### config.mk
export PLATFORM = ihp-sg13g2
export DESIGN_NAME = moving_avg_filter
export DESIGN_NICKNAME = d
export VERILOG_FILES = /design/src/rtl/moving_avg_filter.sv
export SDC_FILE = /design/constraint.sdc
export NUM_CORES = 1
export LEC_CHECK = 0
export ABC_AREA = 1
export BUFFER_PORTS_ARGS = -buffer_cell sg13g2_buf_2
export CAP_MARGIN = 20
export CORE_MARGIN = 25
export CORE_UTILIZATION = 55
export DETAILED_ROUTE_END_ITERATION = 8
export PLACE_DENSITY = 0.81
export SLEW_MARGIN = 5
export SYNTH_ARGS = -nofsm -noshare
export SYNTH_HDL_FRONTEND = slang
export SYNTH_SLANG_ARGS = --single-unit
### constraint.sdc
create_clock -name clk -period 2.95 [get_ports clk]
set_input_delay 0.59 -clock clk [delete_from_list [all_inputs] [get_ports clk]]
set_output_delay 0.59 -clock clk [all_outputs]
set_load 0.01 [all_outputs]
### src/rtl/moving_avg_filter.sv
// moving_avg_filter: multi-channel boxcar (moving-average) filter over a
// power-of-two window. The window is preloaded with the first sample after
// reset or flush, and outputs are rounded half up and registered.
// Optional build macro MOVING_AVG_CHANGE_ONLY_EN rejects RUN-state samples
// that exactly repeat the last accepted vector.
module moving_avg_filter #(
    parameter int unsigned WIDTH      = 10,
    parameter int unsigned LOG2_DEPTH = 2,
    parameter int unsigned CHANNELS   = 2
) (
    input  logic                      clk,
    input  logic                      reset,
    input  logic                      in_valid,
    input  logic [CHANNELS*WIDTH-1:0] in_data,
    input  logic                      flush,
    output logic                      out_valid,
    output logic [CHANNELS*WIDTH-1:0] out_data,
    output logic                      primed
);

    localparam int unsigned DEPTH  = 1 << LOG2_DEPTH;
    localparam int unsigned SUM_W  = WIDTH + LOG2_DEPTH;
    localparam int unsigned FILL_W = LOG2_DEPTH + 1;
    localparam int unsigned VEC_W  = CHANNELS * WIDTH;

    typedef enum logic {
        ST_EMPTY = 1'b0,
        ST_RUN   = 1'b1
    } state_t;

    state_t                  state_q;
    logic [LOG2_DEPTH-1:0]   ptr_q,  ptr_d;
    logic [FILL_W-1:0]       fill_q, fill_d;
    logic [SUM_W-1:0]        sum_q   [CHANNELS];
    logic [SUM_W-1:0]        sum_d   [CHANNELS];
    logic [SUM_W-1:0]        round_c [CHANNELS];
    logic [WIDTH-1:0]        taps_q  [CHANNELS][DEPTH];
    logic [VEC_W-1:0]        out_data_q, out_data_d;
    logic                    out_valid_q;
    logic                    primed_q;
    logic                    accept_c;

`ifdef MOVING_AVG_CHANGE_ONLY_EN
    logic [VEC_W-1:0]        last_q;

    // Accept unless flushed, or a RUN-state sample repeats the last accepted vector.
    always_comb begin
        accept_c = in_valid & ~flush;
        if ((state_q == ST_RUN) && (in_data == last_q)) begin
            accept_c = 1'b0;
        end
    end
`else
    // Every valid sample is accepted unless a flush is requested.
    always_comb begin
        accept_c = in_valid & ~flush;
    end
`endif

    // Post-update running sums, rounded averages, pointer and fill count.
    always_comb begin
        out_data_d = out_data_q;
        ptr_d      = ptr_q;
        fill_d     = fill_q;
        for (int k = 0; k < CHANNELS; k++) begin
            sum_d[k]   = sum_q[k];
            round_c[k] = '0;
        end

        for (int k = 0; k < CHANNELS; k++) begin
            if (state_q == ST_EMPTY) begin
                sum_d[k] = SUM_W'(in_data[k*WIDTH +: WIDTH]) << LOG2_DEPTH;
            end else begin
                // Intermediate wrap is harmless: the true result always fits SUM_W.
                sum_d[k] = sum_q[k] + SUM_W'(in_data[k*WIDTH +: WIDTH])
                         - SUM_W'(taps_q[k][ptr_q]);
            end
            round_c[k] = sum_d[k] + SUM_W'(DEPTH / 2);
            out_data_d[k*WIDTH +: WIDTH] = WIDTH'(round_c[k] >> LOG2_DEPTH);
        end

        if (state_q == ST_EMPTY) begin
            ptr_d  = '0;
            fill_d = FILL_W'(1);
        end else begin
            ptr_d = ptr_q + LOG2_DEPTH'(1);
            if (fill_q != FILL_W'(DEPTH)) begin
                fill_d = fill_q + FILL_W'(1);
            end
        end
    end

    // State, window storage and registered outputs.
    always_ff @(posedge clk or posedge reset) begin
        if (reset) begin
            state_q     <= ST_EMPTY;
            ptr_q       <= '0;
            fill_q      <= '0;
            out_data_q  <= '0;
            out_valid_q <= 1'b0;
            primed_q    <= 1'b0;
            for (int k = 0; k < CHANNELS; k++) begin
                sum_q[k] <= '0;
                for (int d = 0; d < DEPTH; d++) begin
                    taps_q[k][d] <= '0;
                end
            end
`ifdef MOVING_AVG_CHANGE_ONLY_EN
            last_q      <= '0;
`endif
        end else if (flush) begin
            state_q     <= ST_EMPTY;
            fill_q      <= '0;
            primed_q    <= 1'b0;
            out_valid_q <= 1'b0;
`ifdef MOVING_AVG_CHANGE_ONLY_EN
            last_q      <= '0;
`endif
        end else begin
            out_valid_q <= accept_c;
            if (accept_c) begin
                state_q    <= ST_RUN;
                ptr_q      <= ptr_d;
                fill_q     <= fill_d;
                primed_q   <= (fill_d == FILL_W'(DEPTH));
                out_data_q <= out_data_d;
                for (int k = 0; k < CHANNELS; k++) begin
                    sum_q[k] <= sum_d[k];
                    if (state_q == ST_EMPTY) begin
                        for (int d = 0; d < DEPTH; d++) begin
                            taps_q[k][d] <= in_data[k*WIDTH +: WIDTH];
                        end
                    end else begin
                        taps_q[k][ptr_q] <= in_data[k*WIDTH +: WIDTH];
                    end
                end
`ifdef MOVING_AVG_CHANGE_ONLY_EN
                last_q <= in_data;
`endif
            end
        end
    end

    assign out_valid = out_valid_q;
    assign out_data  = out_data_q;
    assign primed    = primed_q;

endmodule
### ihp-sg13g2_excerpts/config.mk
# Excerpt of ihp-sg13g2/config.mk
# A value set with ?= is a default, which the design's own settings replace.
export DONT_USE_CELLS += \
sg13g2_lgcp_1 \
sg13g2_sighold \
sg13g2_slgcp_1 \
sg13g2_dfrbp_2
export IO_PLACER_V ?= Metal2
export IO_PLACER_H ?= Metal3
export MIN_ROUTING_LAYER    ?= Metal2
export MAX_ROUTING_LAYER    ?= Metal5
### ihp-sg13g2_excerpts/tech.lef
# Excerpt of ihp-sg13g2/lef/sg13g2_tech.lef
LAYER Metal2
  TYPE ROUTING ;
  DIRECTION VERTICAL ;
  PITCH 0.48 ;
  WIDTH 0.20 ;
END Metal2
LAYER Metal3
  TYPE ROUTING ;
  DIRECTION HORIZONTAL ;
  PITCH 0.42 ;
  WIDTH 0.20 ;
END Metal3
LAYER Metal4
  TYPE ROUTING ;
  DIRECTION VERTICAL ;
  PITCH 0.48 ;
  WIDTH 0.20 ;
END Metal4
LAYER Metal5
  TYPE ROUTING ;
  DIRECTION HORIZONTAL ;
  PITCH 0.42 ;
  WIDTH 0.20 ;
END Metal5
# Excerpt of ihp-sg13g2/lef/sg13g2_stdcell.lef
SITE CoreSite
  CLASS CORE ;
  SIZE 0.48 BY 3.78 ;
END CoreSite
### ihp-sg13g2_excerpts/setRC.tcl
# Excerpt of ihp-sg13g2/setRC.tcl
# Resistance in kohm and capacitance in pF, per um of wire. Final timing uses extracted values instead.
set_layer_rc -layer Metal2 -resistance 2.53519E-03 -capacitance 1.69121E-04
set_layer_rc -layer Metal3 -resistance 1.54329E-03 -capacitance 1.82832E-04
set_layer_rc -layer Metal4 -resistance 6.31424E-04 -capacitance 1.66454E-04
set_layer_rc -layer Metal5 -resistance 6.84051E-04 -capacitance 8.57431E-05
set_wire_rc -signal -resistance 2.07259E-03 -capacitance 1.73072E-04
set_wire_rc -clock -resistance 2.48603E-03 -capacitance 1.44812E-04
### ihp-sg13g2_excerpts/cells.lib
/* Parts of the Liberty data used for synthesis and timing (excerpt, values as in the source).
   Cells: for some kinds of gate, the type with the most instances after synthesis of the first run.
   It also covers part of the worst setup path after layout of the first run. Delay tables are given
   for some arcs of that path, cut to the rows and columns near its slews and loads. Where several
   tables fit an arc's edges, the slowest sets its delay; tables that set no delay on this path are
   left out. Other cells, attributes and tables are omitted. */
/* ihp-sg13g2/lib/sg13g2_stdcell_typ_1p20V_25C.lib */
library (sg13g2_stdcell_typ_1p20V_25C) {
  delay_model : table_lookup;
  capacitive_load_unit (1,pf);
  leakage_power_unit : "1pW";
  time_unit : "1ns";
  voltage_unit : "1V";
  input_threshold_pct_fall : 50;
  input_threshold_pct_rise : 50;
  nom_temperature : 25;
  nom_voltage : 1.2;
  output_threshold_pct_fall : 50;
  output_threshold_pct_rise : 50;
  slew_lower_threshold_pct_fall : 20;
  slew_lower_threshold_pct_rise : 20;
  slew_upper_threshold_pct_fall : 80;
  slew_upper_threshold_pct_rise : 80;
  operating_conditions (sg13g2_stdcell_typ_1p20V_25C) {
    process : 1;
    temperature : 25;
    voltage : 1.2;
  }
  lu_table_template (TIMING_DELAY_7x7ds1) {
    variable_1 : input_net_transition;
    variable_2 : total_output_net_capacitance;
  }
  cell (sg13g2_a21oi_1) {
    area : 9.072;
    cell_leakage_power : 114.477;
    pin (Y) {
      direction : "output";
      function : "!((A1*A2)+B1)";
      max_capacitance : 0.3;
    }
    pin (A1) {
      direction : "input";
      capacitance : 0.00301392;
    }
    pin (A2) {
      direction : "input";
      capacitance : 0.00304949;
    }
    pin (B1) {
      direction : "input";
      capacitance : 0.00287829;
    }
  }
  cell (sg13g2_buf_1) {
    area : 7.2576;
    pin (X) {
      direction : "output";
      function : "A";
      max_capacitance : 0.3;
      timing () {
        related_pin : "A";
        timing_sense : positive_unate;
        timing_type : combinational;
        cell_rise (TIMING_DELAY_7x7ds1) {
          index_1 ("0.0186, 0.0966, 0.174");
          index_2 ("0.001, 0.0234");
          values ( \
            "0.0497009, 0.115315", \
            "0.0829743, 0.149228", \
            "0.103788, 0.170779" \
          );
        }
      }
    }
    pin (A) {
      direction : "input";
      capacitance : 0.00226339;
    }
  }
  cell (sg13g2_dfrbpq_1) {
    area : 48.9888;
    cell_leakage_power : 510.516;
    pin (Q) {
      direction : "output";
      function : "IQ";
      max_capacitance : 0.3;
    }
    pin (CLK) {
      direction : "input";
      capacitance : 0.00276968;
    }
    pin (D) {
      direction : "input";
      capacitance : 0.00141962;
    }
    pin (RESET_B) {
      direction : "input";
      capacitance : 0.00508666;
    }
    ff (IQ,IQN) {
      clear : "RESET_B'";
      clocked_on : "CLK";
      next_state : "D";
    }
  }
  cell (sg13g2_dfrbpq_2) {
    area : 50.8032;
    pin (Q) {
      direction : "output";
      function : "IQ";
      max_capacitance : 0.6;
      timing () {
        related_pin : "CLK";
        timing_sense : non_unate;
        timing_type : rising_edge;
        cell_rise (TIMING_DELAY_7x7ds1) {
          index_1 ("0.0186, 0.0966, 0.174");
          index_2 ("0.0468, 0.078");
          values ( \
            "0.239245, 0.282804", \
            "0.276785, 0.320311", \
            "0.302456, 0.345941" \
          );
        }
      }
    }
    pin (CLK) {
      direction : "input";
      capacitance : 0.00277906;
    }
    pin (D) {
      direction : "input";
      capacitance : 0.00142328;
    }
    pin (RESET_B) {
      direction : "input";
      capacitance : 0.00513072;
    }
    ff (IQ,IQN) {
      clear : "RESET_B'";
      clocked_on : "CLK";
      next_state : "D";
    }
  }
  cell (sg13g2_inv_1) {
    area : 5.4432;
    pin (Y) {
      direction : "output";
      function : "!(A)";
      max_capacitance : 0.3;
      timing () {
        related_pin : "A";
        timing_sense : negative_unate;
        timing_type : combinational;
        cell_fall (TIMING_DELAY_7x7ds1) {
          index_1 ("0.0186, 0.0966");
          index_2 ("0.001, 0.0234");
          values ( \
            "0.0198838, 0.0721482", \
            "0.0396842, 0.11785" \
          );
        }
      }
    }
    pin (A) {
      direction : "input";
      capacitance : 0.00286745;
    }
  }
  cell (sg13g2_nand2_1) {
    area : 7.2576;
    cell_leakage_power : 81.2456;
    pin (Y) {
      direction : "output";
      function : "!(A*B)";
      max_capacitance : 0.3;
    }
    pin (A) {
      direction : "input";
      capacitance : 0.00288593;
    }
    pin (B) {
      direction : "input";
      capacitance : 0.00297812;
    }
  }
  cell (sg13g2_nand2_2) {
    area : 10.8864;
    pin (Y) {
      direction : "output";
      function : "!(A*B)";
      max_capacitance : 0.6;
      timing () {
        related_pin : "A";
        timing_sense : negative_unate;
        timing_type : combinational;
        cell_rise (TIMING_DELAY_7x7ds1) {
          index_1 ("0.0186, 0.0966");
          index_2 ("0.001, 0.0468");
          values ( \
            "0.0204448, 0.0866931", \
            "0.0389719, 0.129352" \
          );
        }
      }
    }
    pin (A) {
      direction : "input";
      capacitance : 0.00559162;
    }
    pin (B) {
      direction : "input";
      capacitance : 0.00571313;
    }
  }
  cell (sg13g2_nor2_1) {
    area : 7.2576;
    cell_leakage_power : 82.9235;
    pin (Y) {
      direction : "output";
      function : "!(A+B)";
      max_capacitance : 0.3;
    }
    pin (A) {
      direction : "input";
      capacitance : 0.00304068;
    }
    pin (B) {
      direction : "input";
      capacitance : 0.00291906;
    }
  }
  cell (sg13g2_nor2_2) {
    area : 10.8864;
    pin (Y) {
      direction : "output";
      function : "!(A+B)";
      max_capacitance : 0.3;
      timing () {
        related_pin : "A";
        timing_sense : negative_unate;
        timing_type : combinational;
        cell_rise (TIMING_DELAY_7x7ds1) {
          index_1 ("0.0186, 0.0966");
          index_2 ("0.001, 0.0234");
          values ( \
            "0.0393946, 0.106203", \
            "0.0627281, 0.136898" \
          );
        }
      }
    }
    pin (A) {
      direction : "input";
      capacitance : 0.00580332;
    }
    pin (B) {
      direction : "input";
      capacitance : 0.00560432;
    }
  }
  cell (sg13g2_xnor2_1) {
    area : 14.5152;
    pin (Y) {
      direction : "output";
      function : "!(A^B)";
      max_capacitance : 0.3;
      timing () {
        related_pin : "B";
        timing_sense : positive_unate;
        timing_type : combinational;
        when : "A";
        cell_fall (TIMING_DELAY_7x7ds1) {
          index_1 ("0.0186, 0.0966, 0.174");
          index_2 ("0.001, 0.0234");
          values ( \
            "0.0719399, 0.16319", \
            "0.103958, 0.197621", \
            "0.124748, 0.219568" \
          );
        }
      }
    }
    pin (A) {
      direction : "input";
      capacitance : 0.00562179;
    }
    pin (B) {
      direction : "input";
      capacitance : 0.00508831;
    }
  }
}
== Word level (Yosys, flattened, before mapping) ==
Cells that the tools add are included.

* Bitwise gates (word level): 3
* Equal/unequal tests: 2
* Multiplexer cells: 24
* $lt $le $gt $ge: 2
* Reduce and logical (&&, ||, !) cells: 3
* Div/mod/pow operators: 0
* $add $sub $neg: 8
* Shift operators: 0
* Multipliers: 0

{| class="wikitable"
|+ Operator list
! cell !! count
|-
| $bwmux W40 || 2
|-
| $mux W40 || 2
|-
| $mux W10 || 5
|-
| $bmux W10 S2 || 2
|-
| $add A12 B10 Y12 || 2
|-
| $add A12 B2 Y12 const B || 2
|-
| $mux W12 || 2
|-
| $sub A12 B10 Y12 || 2
|-
| $demux W10 S2 || 1
|-
| $mux W3 || 4
|-
| $mux W1 || 5
|-
| $add A3 B1 Y3 const B || 1
|-
| $eq A3 B3 Y1 const B || 1
|-
| $ge A3 B3 Y1 const B || 1
|-
| $lt A3 B1 Y1 const B || 1
|-
| $ne A3 B3 Y1 const B || 1
|-
| $not A2 Y3 || 1
|-
| $add A2 B1 Y2 const B || 1
|-
| $mux W2 || 1
|-
| $reduce_and A2 Y1 || 1
|-
| $reduce_bool A2 Y1 || 1
|-
| $and A1 B1 Y1 || 1
|-
| $logic_and A1 B1 Y1 || 1
|-
| $not A1 Y1 || 1
|}

* Logic and storage cells: 58
* Latch bits: 0
* Memories kept: 0
* Register bits: 132
* Memory bits (read-only): 0
* RAM bits: 0

== Logic depth before layout (Yosys ltp) ==
Gate-level depths: netlist of the first run.

* Word-level depth: 7
* Gate-level depth with buffers: 33
* Depth with buffers taken out: 31

== Worst setup path before layout of the first run ==
Ideal clock, no wire load.

* Kind: input -> register
* Start: input port in_data[1]
* End: register out_data_q[9], in the netlist out_data[9]
* Arrival time: 2274 ps
* Library setup time: 119 ps
* Buffers on the path: 0
* Setup slack: 557 ps
* Cell stages on the path: 21
* Cell sequence: inv_1 > nand3_1 > nand2_2 > nand2_2 > o21ai_1 > xnor2_1 > nand2_2 > nand2_2 > xor2_1 > a21oi_2 > nand2b_2 > nand2b_2 > nor2_2 > nand2_2 > nor2_2 > nand2_2 > nor2_2 > nor2b_2 > nand2_2 > nand3_1 > nand2_2

* Longest elaborated chain between the ends: 4

{| class="wikitable"
|+ RTL lines
! what !! line !! RTL
|-
| start, declared || 14 || <nowiki>input logic [CHANNELS*WIDTH-1:0] in_data,</nowiki>
|-
| $add A12 B10 Y12 || 75 || <nowiki>sum_d[k] = sum_q[k] + SUM_W'(in_data[k*WIDTH +: WIDTH])</nowiki>
|-
| $sub A12 B10 Y12 || 76 || <nowiki>- SUM_W'(taps_q[k][ptr_q]);</nowiki>
|-
| $mux W12 (*) || 71 || <nowiki>if (state_q == ST_EMPTY) begin</nowiki>
|-
| $add A12 B2 Y12 (*) || 78 || <nowiki>round_c[k] = sum_d[k] + SUM_W'(DEPTH / 2);</nowiki>
|-
| end signal, assigned || 126 || <nowiki>out_data_q <= out_data_d;</nowiki>
|-
| end, declared || 38 || <nowiki>logic [VEC_W-1:0] out_data_q, out_data_d;</nowiki>
|}

Every way passes the cells marked *; elsewhere a longest branch is shown, timed or not.
A chain may end at the register's enable or synchronous reset.

== Final worst setup path of the first run ==
* Start: register ptr_q[0]
* End: register out_data_q[19], in the netlist out_data[19]

* Longest elaborated chain between the ends: 7

{| class="wikitable"
|+ RTL lines
! what !! line !! RTL
|-
| start, declared || 32 || <nowiki>logic [LOG2_DEPTH-1:0] ptr_q, ptr_d;</nowiki>
|-
| start signal, assigned || 123 || <nowiki>ptr_q <= ptr_d;</nowiki>
|-
| $not A2 Y3 (implied by the code) || 76 ||
|-
| $bmux W10 S2 || 76 ||
|-
| $mux W10 (implied by the code) (2 in a row) || 76 ||
|-
| $sub A12 B10 Y12 || 76 ||
|-
| $mux W12 || 71 ||
|-
| $add A12 B2 Y12 || 78 ||
|}

Every way passes these cells. The select of a mux whose other input is x is not followed.

== Use of the excerpt's cells after synthesis of the first run ==
{| class="wikitable"
|+ Cells by type
! library cell !! count !! area of all instances (µm²)
|-
| nand2_1 || 178 || 1291.9
|-
| dfrbpq_1 || 132 || 6466.5
|-
| nor2_1 || 85 || 616.9
|-
| a21oi_1 || 80 || 725.8
|-
| inv_1 || 67 || 364.7
|-
| xnor2_1 || 52 || 754.8
|-
| buf_1 || 30 || 217.7
|-
| nand2_2 || 29 || 315.7
|-
| nor2_2 || 18 || 196.0
|-
| types not in the excerpt (21) || 284 || 3005.4
|-
| total || 955 || 13955.3
|}

== Cell delays on the worst setup path of the routed design of the first run ==
Extracted parasitics: loads include the wires, and delays are computed at the effective capacitance, not at the whole load.

* Kind: register -> register
* Clock arrival at the launching flip-flop: 0.3681 ns

{| class="wikitable"
|+ Arc by arc
! library cell !! pins !! edges !! wire delay to the input (ns) !! input slew (ns) !! fanout !! load capacitance (pF) !! cell delay (ns)
|-
| dfrbpq_2 || CLK->Q || rise->rise || 0.0000 || 0.0240 || 7 || 0.0528 || 0.2500
|-
| buf_1 || A->X || rise->rise || 0.0004 || 0.1141 || 2 || 0.0121 || 0.1204
|-
| nand2_2 || B->Y || rise->fall || 0.0001 || 0.0592 || 5 || 0.0230 || 0.0970
|-
| buf_4 || A->X || fall->fall || 0.0003 || 0.0958 || 1 || 0.0238 || 0.1154
|-
| inv_8 || A->Y || fall->rise || 0.0003 || 0.0341 || 8 || 0.0514 || 0.0385
|-
| nand2_1 || A->Y || rise->fall || 0.0003 || 0.0350 || 1 || 0.0036 || 0.0464
|-
| nand2_1 || A->Y || fall->rise || 0.0000 || 0.0357 || 1 || 0.0072 || 0.0464
|-
| nor2_2 || A->Y || rise->fall || 0.0001 || 0.0493 || 2 || 0.0153 || 0.0548
|-
| xnor2_1 || B->Y || fall->fall || 0.0003 || 0.0483 || 3 || 0.0166 || 0.1481
|-
| xnor2_1 || B->Y || fall->fall || 0.0001 || 0.1241 || 1 || 0.0093 || 0.1460
|-
| nand2_2 || A->Y || fall->rise || 0.0002 || 0.0784 || 2 || 0.0132 || 0.0572
|-
| nand2_2 || A->Y || rise->fall || 0.0002 || 0.0515 || 3 || 0.0109 || 0.0603
|-
| [... 4 more ...] || -- || -- || -- || -- || -- || -- || --
|-
| a21oi_1 || A1->Y || rise->fall || 0.0000 || 0.0688 || 3 || 0.0210 || 0.1500
|-
| nor2_2 || B->Y || fall->rise || 0.0002 || 0.1512 || 2 || 0.0147 || 0.1167
|-
| nand2_2 || B->Y || rise->fall || 0.0002 || 0.0967 || 2 || 0.0158 || 0.0936
|-
| nor2_2 || A->Y || fall->rise || 0.0003 || 0.0802 || 2 || 0.0151 || 0.1035
|-
| inv_1 || A->Y || rise->fall || 0.0003 || 0.0892 || 2 || 0.0098 || 0.0675
|-
| nor2_2 || A->Y || fall->rise || 0.0000 || 0.0484 || 1 || 0.0063 || 0.0646
|-
| nand2_2 || A->Y || rise->fall || 0.0001 || 0.0623 || 3 || 0.0161 || 0.0764
|-
| nor2_2 || B->Y || fall->rise || 0.0003 || 0.0641 || 1 || 0.0083 || 0.0676
|-
| nand2_2 || B->Y || rise->fall || 0.0001 || 0.0574 || 2 || 0.0119 || 0.0706
|-
| nand2_1 || B->Y || fall->rise || 0.0003 || 0.0514 || 1 || 0.0041 || 0.0471
|-
| nand3_1 || B->Y || rise->fall || 0.0000 || 0.0362 || 1 || 0.0063 || 0.0917
|-
| nand2_1 || A->Y || fall->rise || 0.0001 || 0.0787 || 1 || 0.0026 || 0.0445
|}

* Arrival time: 2.9514 ns
* Required time: 3.2013 ns
* Setup slack: 0.2499 ns

==> reports/results.txt, run 1 <==
Grt total ovfl = 0
Wire length per cell = 24.25 um
Metal4 wire len = 1141 um
GP Congestion = 0.4891
Setup TNS = 0 ps
Core area = 24550 sq um
Vias in the first global route = 6748
Initial Utilization = 56.85%
Fraction of layout cells with a size suffix above 1 = 14.83%
Top sig layer = Metal5
Status = finished with violations
Layout Area Growth over Synthesis = 15.20%
Pwr dens = 528.8 nW/um^2
Worst-path clk slew = 20 ps
TritonCTS Buffers = 49
Initial antenna violation count = 0
Fin Hold WS = 289.3 ps
Iter 0 DRT Violations = 318
#FFs+latches synth = 132
Die H = 209.3 um
Final setup viols = 0
Pleak = 643.3 nW
Vias = 6734
Fin. max-slew vios = 0
ANT nets after route = 0
Fmax = 370.4 MHz
Root Buffer = buf_8
Final hold violations = 0
Arr. time, crit path = 2950 ps
Final Cycle Share = 91.53%
Setup crit end kind = flop
Syn_nets = 979
Fill count = 1214
Seq/Total Area, Yosys = 46.34%
Area contributors post-synth = dfrbpq_1, nand2_1, xnor2_1
Metal2 Wirelength = 14150 um
R2R setup slack = 250 ps
Clock sinks = 132
Largest net degree at the start of global routing = 17
ANT cells = 0
Mean Syn Cell Area = 14.61 sq um
DRC violations left = 0
Worst-Margin Slew = 393.8 ps
Failing checks = fanout limit
Post-Syn Area = 13960 sq um
CTS tree = built
Max Cap Violations = 0
Tap Count = 0
Max-fanout violation count = 1
Minimum clock period = 2700 ps
Metal3 routed WL = 11360 um
Startpoint Class = flop
Crit Path Class = flop to flop
Row Count = 41
First-pass detailed-route iteration total = 4
VDD IR max = 0.009021 V
Worst EP required = 3200 ps
First-pass GRT wire length = 42450 um
Netlist cell types = 30
Slew margin rel. = 84.30%
CTS max path bufs = 3
Top cell type's share of synthesized area = 46.34%
Cell taking the most area after synthesis = dfrbpq_1
Layout Skew = 5.397 ps
I/O pins = 46
Skew-Pair Late Insertion Delay = 370 ps
Die footprint = 43800 sq um
Die width = 209.3 um
Nets = 1121
CTS H-tree depth = 5
DPL Wire Length = 19870 um
Min-Delay Path Class = flop to flop
Crit-path max FO = 8
RSZ-0062 raised after global routing = false
Syn Inst Count = 955
Vias per inst = 6.127
Port bufs = 45
Synth Warn # = 1
Routed Wire Length = 26650 um
Gr usage total = 8.066%
layer usage:
metal,global-route usage (%),vias up
Metal1,-,3491
Metal2,20.04,3053
Metal3,12.69,188
Metal4,0.3441,2
Metal5,0,-
critical path, cell delays in order, from the launching register on:
cell,delay [ps]
dfrbpq_2,250
buf_1,120
nand2_2,100
buf_4,120
inv_8,40
nand2_1,50
nand2_1,50
nor2_2,50
xnor2_1,150
xnor2_1,150
nand2_2,60
nand2_2,60
o21ai_1,140
nand2_1,90
nand2_2,60
xor2_1,110
a21oi_1,150
nor2_2,120
nand2_2,90
nor2_2,100
inv_1,70
nor2_2,60
nand2_2,80
nor2_2,70
nand2_2,70
nand2_1,50
nand3_1,90
nand2_1,40
report_power, final:
group,switching [mW],internal (mW)
clock,0.664,1.61
combinational,1.70,1.28
sequential,0.212,3.03
total,2.58,5.93
placed cells by master (no fill, tap or decap):
cell and count:
and2_1 23, inv_8 3, dfrbpq_1 130, o21ai_1 74
nand2_1 178, a22oi_1 28, nor2b_1 25, inv_1 70
buf_1 84, dfrbpq_2 2, buf_16 16, a21o_1 14
a21oi_2 4, buf_4 1, nand3_1 46, xnor2_1 52
nor2_2 18, xor2_1 10, nand2b_1 30, mux2_1 4
nor3_1 2, buf_2 47, nor2_1 85, nand2b_2 3
nand2_2 29, a21oi_1 80, buf_8 34, and2_2 1
nor2b_2 3, nand3b_1 1, inv_2 2
sequential cells by signal (all words and copies together), names as in the netlist:
name,cells
fill_q,3
ptr_q,2
sum_q,24
out_valid,1
state_q,1
out_data,20
taps_q,80
primed,1
synthesized netlist by cell type:
| cell type | count |
|---|---|
| a21o_1 | 14 |
| nand2_1 | 178 |
| o21ai_1 | 74 |
| xor2_1 | 10 |
| nor2_2 | 18 |
| buf_2 | 5 |
| xnor2_1 | 52 |
| nor3_1 | 2 |
| inv_1 | 67 |
| nand2b_1 | 30 |
| mux2_1 | 4 |
| nand3b_1 | 1 |
| nor2_1 | 85 |
| dfrbpq_1 | 132 |
| and2_1 | 23 |
| a21oi_2 | 4 |
| buf_16 | 3 |
| nand3_1 | 46 |
| a22oi_1 | 28 |
| nor2b_1 | 25 |
| buf_1 | 30 |
| buf_8 | 3 |
| a21oi_1 | 80 |
| and2_2 | 1 |
| nand2b_2 | 3 |
| buf_4 | 1 |
| inv_2 | 1 |
| nor2b_2 | 3 |
| inv_8 | 3 |
| nand2_2 | 29 |
cells by family after synthesis:
family          share of synthesized area (%)
mux                                    0.5201
buf+inv                                 6.527
flops                                   46.34
simple gates                            26.29
xor+xnor                                6.449
compound gates                          13.88
cell type report:
class / count / area (sq um) / share of cell area, %
Multi-Input combinational cell: 710 / 6579 / 40.92
Sequential cell: 132 / 6470 / 40.24
Clock buffer: 49 / 1504 / 9.356
Timing Repair Buffer: 133 / 1074 / 6.681
Inverter: 71 / 428.2 / 2.663
Clock inverter: 4 / 21.77 / 0.1354
metrics by stage:
stage,cells,util [%],setup slack [ps],total power [mW],area (sq um)
floorplan,955,-,557.0,5.607,13960
global placement,1036,58.87,260.4,6.059,14450
detailed placement,1036,58.87,152.9,6.152,14450
CTS,1089,65.09,124.1,8.451,15980
global route,1099,65.49,24.31,8.955,16080
finish,1099,65.49,249.9,8.501,16080
worst paths after layout:
kind / cells past startpoint / startpoint / endpoint
max: 27 / ptr_q[0]$_DFFE_PP0P_ / out_data[19]$_DFFE_PP0P_
min: 2 / taps_q[22]$_DFFE_PP0P_ / taps_q[22]$_DFFE_PP0P_
max reg2reg: 27 / ptr_q[0]$_DFFE_PP0P_ / out_data[19]$_DFFE_PP0P_
min reg2reg: 2 / taps_q[22]$_DFFE_PP0P_ / taps_q[22]$_DFFE_PP0P_
max in group asynchronous: 5 / reset / taps_q[32]$_DFFE_PP0P_
min in group asynchronous: 2 / reset / sum_q[9]$_DFFE_PP0P_
what timing repair did:
action,in CTS,in global routing
gates resized for setup,0,2
hold buffers,0,0
setup buffers,0,10
setup endpoints to repair,0,3
Note: power is estimated with default switching activity, not from simulation.
==> run 2: changes to the inputs <==
--- a/config.mk
+++ b/config.mk
@@ -5,13 +5,12 @@
 export SDC_FILE = /design/constraint.sdc
 export NUM_CORES = 1
 export LEC_CHECK = 0
-export ABC_AREA = 1
 export BUFFER_PORTS_ARGS = -buffer_cell sg13g2_buf_2
 export CAP_MARGIN = 20
 export CORE_MARGIN = 25
-export CORE_UTILIZATION = 55
+export CORE_UTILIZATION = 56
 export DETAILED_ROUTE_END_ITERATION = 8
-export PLACE_DENSITY = 0.81
+export PLACE_DENSITY = 0.82
 export SLEW_MARGIN = 5
 export SYNTH_ARGS = -nofsm -noshare
 export SYNTH_HDL_FRONTEND = slang
==> run 2 against run 1 <==
Net effect: the flow still finishes with violations (fanout limit); synthesized area grew 10%; sequential share of layout area shrank 3.7 points; critical path type unchanged; critical endpoint is now out_data[9]$_DFFE_PP0P_; cell count shrank 2.4%; die area grew 6.1%; largest power group unchanged; cell area grew 10%; via count grew 4.1%.
==> reports/results.txt, run 2 <==
Tap Count = 0
Fin Hold WS = 278.6 ps
Skew-Pair Late Insertion Delay = 370 ps
Setup TNS = 0 ps
Die H = 215.6 um
Crit-path max FO = 6
Xor/xnor share of the synthesized area = 7.183%
Top sig layer = Metal4
Largest net degree at the start of global routing = 17
Layout Skew = 13.03 ps
ANT cells = 0
Leading register cell type out of synthesis = dfrbpq_1
VDD IR max = 0.008736 V
Area contributors post-synth = dfrbpq_1, mux2_1, o21ai_1
Fill count = 1255
Worst-path clk slew = 20 ps
Max FFs per register = 80
Max-fanout violation count = 1
CP Cell Sequence = mux4_1 > a21o_1 > a221oi_1 > nor2_1 > a221oi_1 > buf_2 > buf_2 > or4_1 > a21oi_1 > nor4_1 > mux2_1 > and3_1 > or4_1 > nor2_1 > nand4_1 > xor2_1 > o21ai_1
Largest stage delay, worst path = 310 ps
Iter 0 DRT Violations = 452
Worst-Margin Slew = 519.8 ps
Post-route design area = 17700 sq um
CTS max path bufs = 3
Area post-placement = 15980 sq um
DPL Wire Length = 20230 um
Initial antenna violation count = 0
I/O pins = 46
Metal4 wire len = 1029 um
Post-synth top cells = dfrbpq_1, o21ai_1, mux2_1, nand2_1, buf_1
Metal2 Wirelength = 14820 um
Placed Cells = 1002
Synth Warn # = 1
Slew margin rel. = 79.27%
Initial Utilization = 57.23%
Grt total ovfl = 0
Layout Area Growth over Synthesis = 15.27%
Gr usage total = 8.071%
Wire length per cell = 25.91 um
Nets = 1095
Multiplexer share of the synthesized area = 15.95%
Crit Path Class = flop to flop
Simple-gate share of the synthesized area = 17.48%
ANT nets after route = 0
Setup WS post-layout = 193.0 ps
Syn Inst Count = 920
Pwr dens = 478.7 nW/um^2
Slowest cell on crit path = mux4_1
First-pass GRT wire length = 44210 um
Final setup viols = 0
TritonCTS Buffers = 49
Commonest cells after routing, fill and taps aside = dfrbpq_1, buf_1, o21ai_1, mux2_1, nand2_1
Metal3 routed WL = 11950 um
Setup crit end kind = flop
Post-route insts no fill = 1073
Core area = 26840 sq um
Final Cycle Share = 93.46%
Main combinational cell family by area after synthesis = simple AND/OR/NAND/NOR gates
Top cell type's share of synthesized area = 42.10%
CTS H-tree depth = 5
Failing checks = fanout limit
Row Count = 43
GP Congestion = 0.4786
First-pass detailed-route iteration total = 5
Fmax = 362.7 MHz
Pleak = 705.2 nW
Fraction of layout cells with a size suffix above 1 = 12.02%
Fin. max-slew vios = 0
Most common cell in the synthesized netlist = dfrbpq_1
Vias in the first global route = 6798
Status = finished with violations
Reg2Reg Depth = 17
Minimum clock period = 2757 ps
Arr. time, crit path = 3000 ps
Commonest non-fill, non-tap cell in the layout = dfrbpq_1
Clock sinks = 132
Netlist cell types = 36
Worst EP required = 3190 ps
Vias per inst = 6.534
Register name with the most flops = taps_q
Die width = 215.6 um
Startpoint Class = flop
Vias = 7011
Syn_nets = 944
#FFs+latches synth = 132
Pre-CTS setup slack = -9.754 ps
DRC violations left = 0
Mean Syn Cell Area = 16.69 sq um
Routed Wire Length = 27800 um
Root Buffer = buf_8
Port bufs = 45
Final hold violations = 0
Seq/Total Area, Yosys = 42.10%
Min-Delay Path Class = flop to flop
CTS tree = built
Cell taking the most area after synthesis = dfrbpq_1
Max Cap Violations = 0
Compound-Gate Fraction of Synth Area = 12.04%
Hold-critical path depth = 2
Post-Syn Area = 15360 sq um
Die footprint = 46490 sq um
## run 2: cell types whose count changed in the layout (fill, tap and decap cells not counted), moves of 16 or more
cell and delta:
nand2_1 -94, mux2_1 +89, inv_1 -39, buf_1 +31, nor2_1 -29, a21oi_1 -26, nand2_2 -26, nand3_1 -26
mux4_1 +20, o21ai_1 +20, a22oi_1 -17, nor2_2 -16
## run 2: logic make-up (layout without fill, tap and decap cells)
group | after synthesis | after routing
simple gates | 306 | 306
xor+xnor | 76 | 76
flops | 132 | 132
compound gates | 188 | 188
buf+inv | 105 | 258
mux | 113 | 113
## run 2: what timing repair did
| action | in CTS | in global routing |
|---|---|---|
| hold buffers | 0 | 0 |
| resized for setup | 0 | 16 |
| setup buffers | 0 | 18 |
| endpoints found under the setup margin | 0 | 10 |
## run 2: cell type report
| cell class | count | area [sq um] | area share, % |
|---|---|---|---|
| Clock inverter | 4 | 21.77 | 0.1230 |
| Inverter | 29 | 161.5 | 0.9121 |
| Timing Repair Buffer | 176 | 1439 | 8.127 |
| Sequential cell | 132 | 6470 | 36.54 |
| Multi-Input combinational cell | 683 | 8109 | 45.80 |
| Clock buffer | 49 | 1504 | 8.496 |
## run 2: path summary, 6_finish.rpt
check	from	to	slack [ps]
worst max-delay path	ptr_q[1]$_DFFE_PP0P_	out_data[9]$_DFFE_PP0P_	190
worst min-delay path	out_data[12]$_DFFE_PP0P_	out_data[12]$_DFFE_PP0P_	280
worst max register to register	ptr_q[1]$_DFFE_PP0P_	out_data[9]$_DFFE_PP0P_	190
worst min register to register	out_data[12]$_DFFE_PP0P_	out_data[12]$_DFFE_PP0P_	280
max in group asynchronous	reset	taps_q[25]$_DFFE_PP0P_	1760
min in group asynchronous	reset	sum_q[15]$_DFFE_PP0P_	500
## run 2: routing by layer
layer	global-route usage, %	up-vias
Metal5	0	-
Metal4	0	0
Metal3	12.51	208
Metal2	20.67	3176
Metal1	-	3627
## run 2: where the power goes
group	internal [mW]	switching, mW
Combinational	1.39	1.56
Sequential	3.02	0.226
Clock	1.61	0.667
Total	6.02	2.45
## run 2: worst max-delay path, delay by kind of cell (launching register included)
family,cells,cell delay [ps]
simple gates,7,940
mux,2,510
compound gates,5,620
flops,1,220
buf+inv,2,210
xor+xnor,1,130
## run 2: per-stage QoR
step,util (%),total power [mW]
after floorplan,-,5.481
after global placement,59.56,6.003
after detailed placement,59.56,6.080
after CTS,65.24,8.382
after global routing,65.97,8.918
final,65.97,8.475
==> run 3: changes to the inputs <==
--- a/config.mk
+++ b/config.mk
@@ -8,9 +8,9 @@
 export BUFFER_PORTS_ARGS = -buffer_cell sg13g2_buf_2
 export CAP_MARGIN = 20
 export CORE_MARGIN = 25
-export CORE_UTILIZATION = 56
+export CORE_UTILIZATION = 50
 export DETAILED_ROUTE_END_ITERATION = 8
-export PLACE_DENSITY = 0.82
+export PLACE_DENSITY = 0.74
 export SLEW_MARGIN = 5
 export SYNTH_ARGS = -nofsm -noshare
 export SYNTH_HDL_FRONTEND = slang
==> run 3 against run 2 <==
Net effect: the run still ends with fanout limit unresolved; critical path type unchanged; utilization fell by 6.3 points; total power barely moved; largest power group unchanged; die area rose by 9.2%; critical endpoint unchanged; sequential cell count did not move; highest routed layer is now Metal5.
==> reports/results.txt, run 3 (same netlist as run 2, synthesis figures left out) <==
Layout Skew = 8.049 ps
Power Internal = 6.025 mW
Largest net degree at the start of global routing = 17
VDD IR max = 0.007161 V
Tot Pwr = 8.470 mW
Worst-Margin Slew = 556.2 ps
First-pass detailed-route iteration total = 5
Root Buffer = buf_8
Worst-path clk slew = 20 ps
Pwr dens = 477.7 nW/um^2
Clock Power Share = 26.9%
Clock sinks = 132
Metal4 wire len = 593 um
Commonest non-fill, non-tap cell in the layout = dfrbpq_1
Vias = 6879
Switching share of total power = 28.85%
Arr. time, crit path = 2990 ps
Die footprint = 50740 sq um
Flop pwr share = 38.3%
Fin util = 59.66%
Fraction of layout cells with a size suffix above 1 = 12.41%
TritonCTS Buffers = 49
Grt total ovfl = 0
Setup crit end kind = flop
Fmax = 362.2 MHz
First-pass GRT wire length = 44090 um
ANT nets after route = 0
Max-fanout violation count = 1
CTS max path bufs = 3
Nets = 1094
Crit-path max FO = 6
Final Cycle Share = 93.60%
Failing checks = fanout limit
Initial Utilization = 51.68%
Crit Path Class = flop to flop
Core area = 29720 sq um
Skew-Pair Late Insertion Delay = 370 ps
Final hold violations = 0
Max FFs per register = 80
Pre-CTS setup slack = -38.68 ps
Metal3 routed WL = 12390 um
Logic pwr share = 34.8%
Metal2 Wirelength = 14810 um
Vias per inst = 6.417
Iter 0 DRT Violations = 406
Die H = 225.3 um
Setup WS post-layout = 188.8 ps
Wire length per cell = 25.95 um
Worst EP required = 3180 ps
Commonest cells after routing, fill and taps aside = dfrbpq_1, buf_1, o21ai_1, mux2_1, nand2_1
Vias in the first global route = 6887
Final setup viols = 0
DPL Wire Length = 20780 um
Switching power = 2.444 mW
Port bufs = 45
Placed Cells = 1008
Gr usage total = 7.220%
CTS Hold Buffers Added = 0
CTS tree = built
GP Congestion = 0.4941
Post-route insts no fill = 1072
Startpoint Class = flop
Pleak = 871.5 nW
Tap Count = 0
Fin. max-slew vios = 0
DRC violations left = 0
Slew margin rel. = 77.82%
Max Cap Violations = 0
I/O pins = 46
ANT cells = 0
Min-Delay Path Class = flop to flop
Initial antenna violation count = 0
Register name with the most flops = taps_q
Die width = 225.3 um
CTS H-tree depth = 5
Routed Wire Length = 27820 um
Minimum clock period = 2761 ps
RSZ-0062 raised after global routing = true
Row Count = 45
Fin Hold WS = 281.8 ps
Status = finished with violations
Layout Area Growth over Synthesis = 15.44%
==> run 3: power groups by stage <==
stage	Clock [mW]	Sequential, mW	Combinational [mW]
4_1_cts	2.29	3.25	2.86
6_report	2.28	3.24	2.95
3_5_place_dp	0	3.26	2.83
5_1_grt	2.38	3.29	3.25
2_1_floorplan	0	3.19	2.29
3_3_place_gp	0	3.25	2.80
==> run 3: worst paths after layout <==
| check | start | endpoint | slack (ps) | depth (start not counted) |
|---|---|---|---|---|
| worst max-delay path | ptr_q[1]$_DFFE_PP0P_ | out_data[9]$_DFFE_PP0P_ | 190 | 18 |
| worst min register to register | taps_q[35]$_DFFE_PP0P_ | taps_q[35]$_DFFE_PP0P_ | 280 | 2 |
| worst max register to register | ptr_q[1]$_DFFE_PP0P_ | out_data[9]$_DFFE_PP0P_ | 190 | 18 |
| min in group asynchronous | reset | sum_q[13]$_DFFE_PP0P_ | 490 | 2 |
| max in group asynchronous | reset | sum_q[11]$_DFFE_PP0P_ | 1710 | 5 |
| worst min-delay path | taps_q[35]$_DFFE_PP0P_ | taps_q[35]$_DFFE_PP0P_ | 280 | 2 |
==> run 3: critical path, stage by stage, from the launching register on <==
cell,delay (ps)
dfrbpq_2,220
mux4_1,300
a21o_1,140
a221oi_1,200
nor2_1,70
a221oi_1,170
buf_2,150
buf_8,90
nor2_2,30
o21ai_1,210
buf_1,130
nand2_1,70
xnor2_1,90
a21oi_1,90
or4_1,200
nor2_2,80
nand4_1,160
xor2_1,130
o21ai_1,90
==> run 3: cell type report <==
class | instances | area (sq um)
Multi-Input combinational cell | 683 | 8129
Inverter | 29 | 161.5
Clock inverter | 4 | 21.77
Sequential cell | 132 | 6470
Fill cell | 1536 | 11990
Timing Repair Buffer | 175 | 1444
Clock buffer | 49 | 1504
==> run 3: stage by stage <==
stage / setup TNS (ps) / cell area [sq um]
6_report: 0 / 17730
5_1_grt: -40.15 / 17730
4_1_cts: 0 / 17550
3_5_place_dp: -80.87 / 16030
3_3_place_gp: -16.75 / 16030
2_1_floorplan: 0 / 15380
==> run 3: routing by layer <==
metal / track usage, % / part of all wire [%]
Metal5: 0 / 0.097
Metal4: 0 / 2.1
Metal3: 11.93 / 45
Metal2: 17.52 / 53
==> run 3: what timing repair did <==
| item | in CTS | in global routing |
|---|---|---|
| setup endpoints to repair | 0 | 12 |
| setup buffers | 0 | 11 |
| resized for setup | 0 | 20 |
| hold endpoints to repair | 0 | 0 |
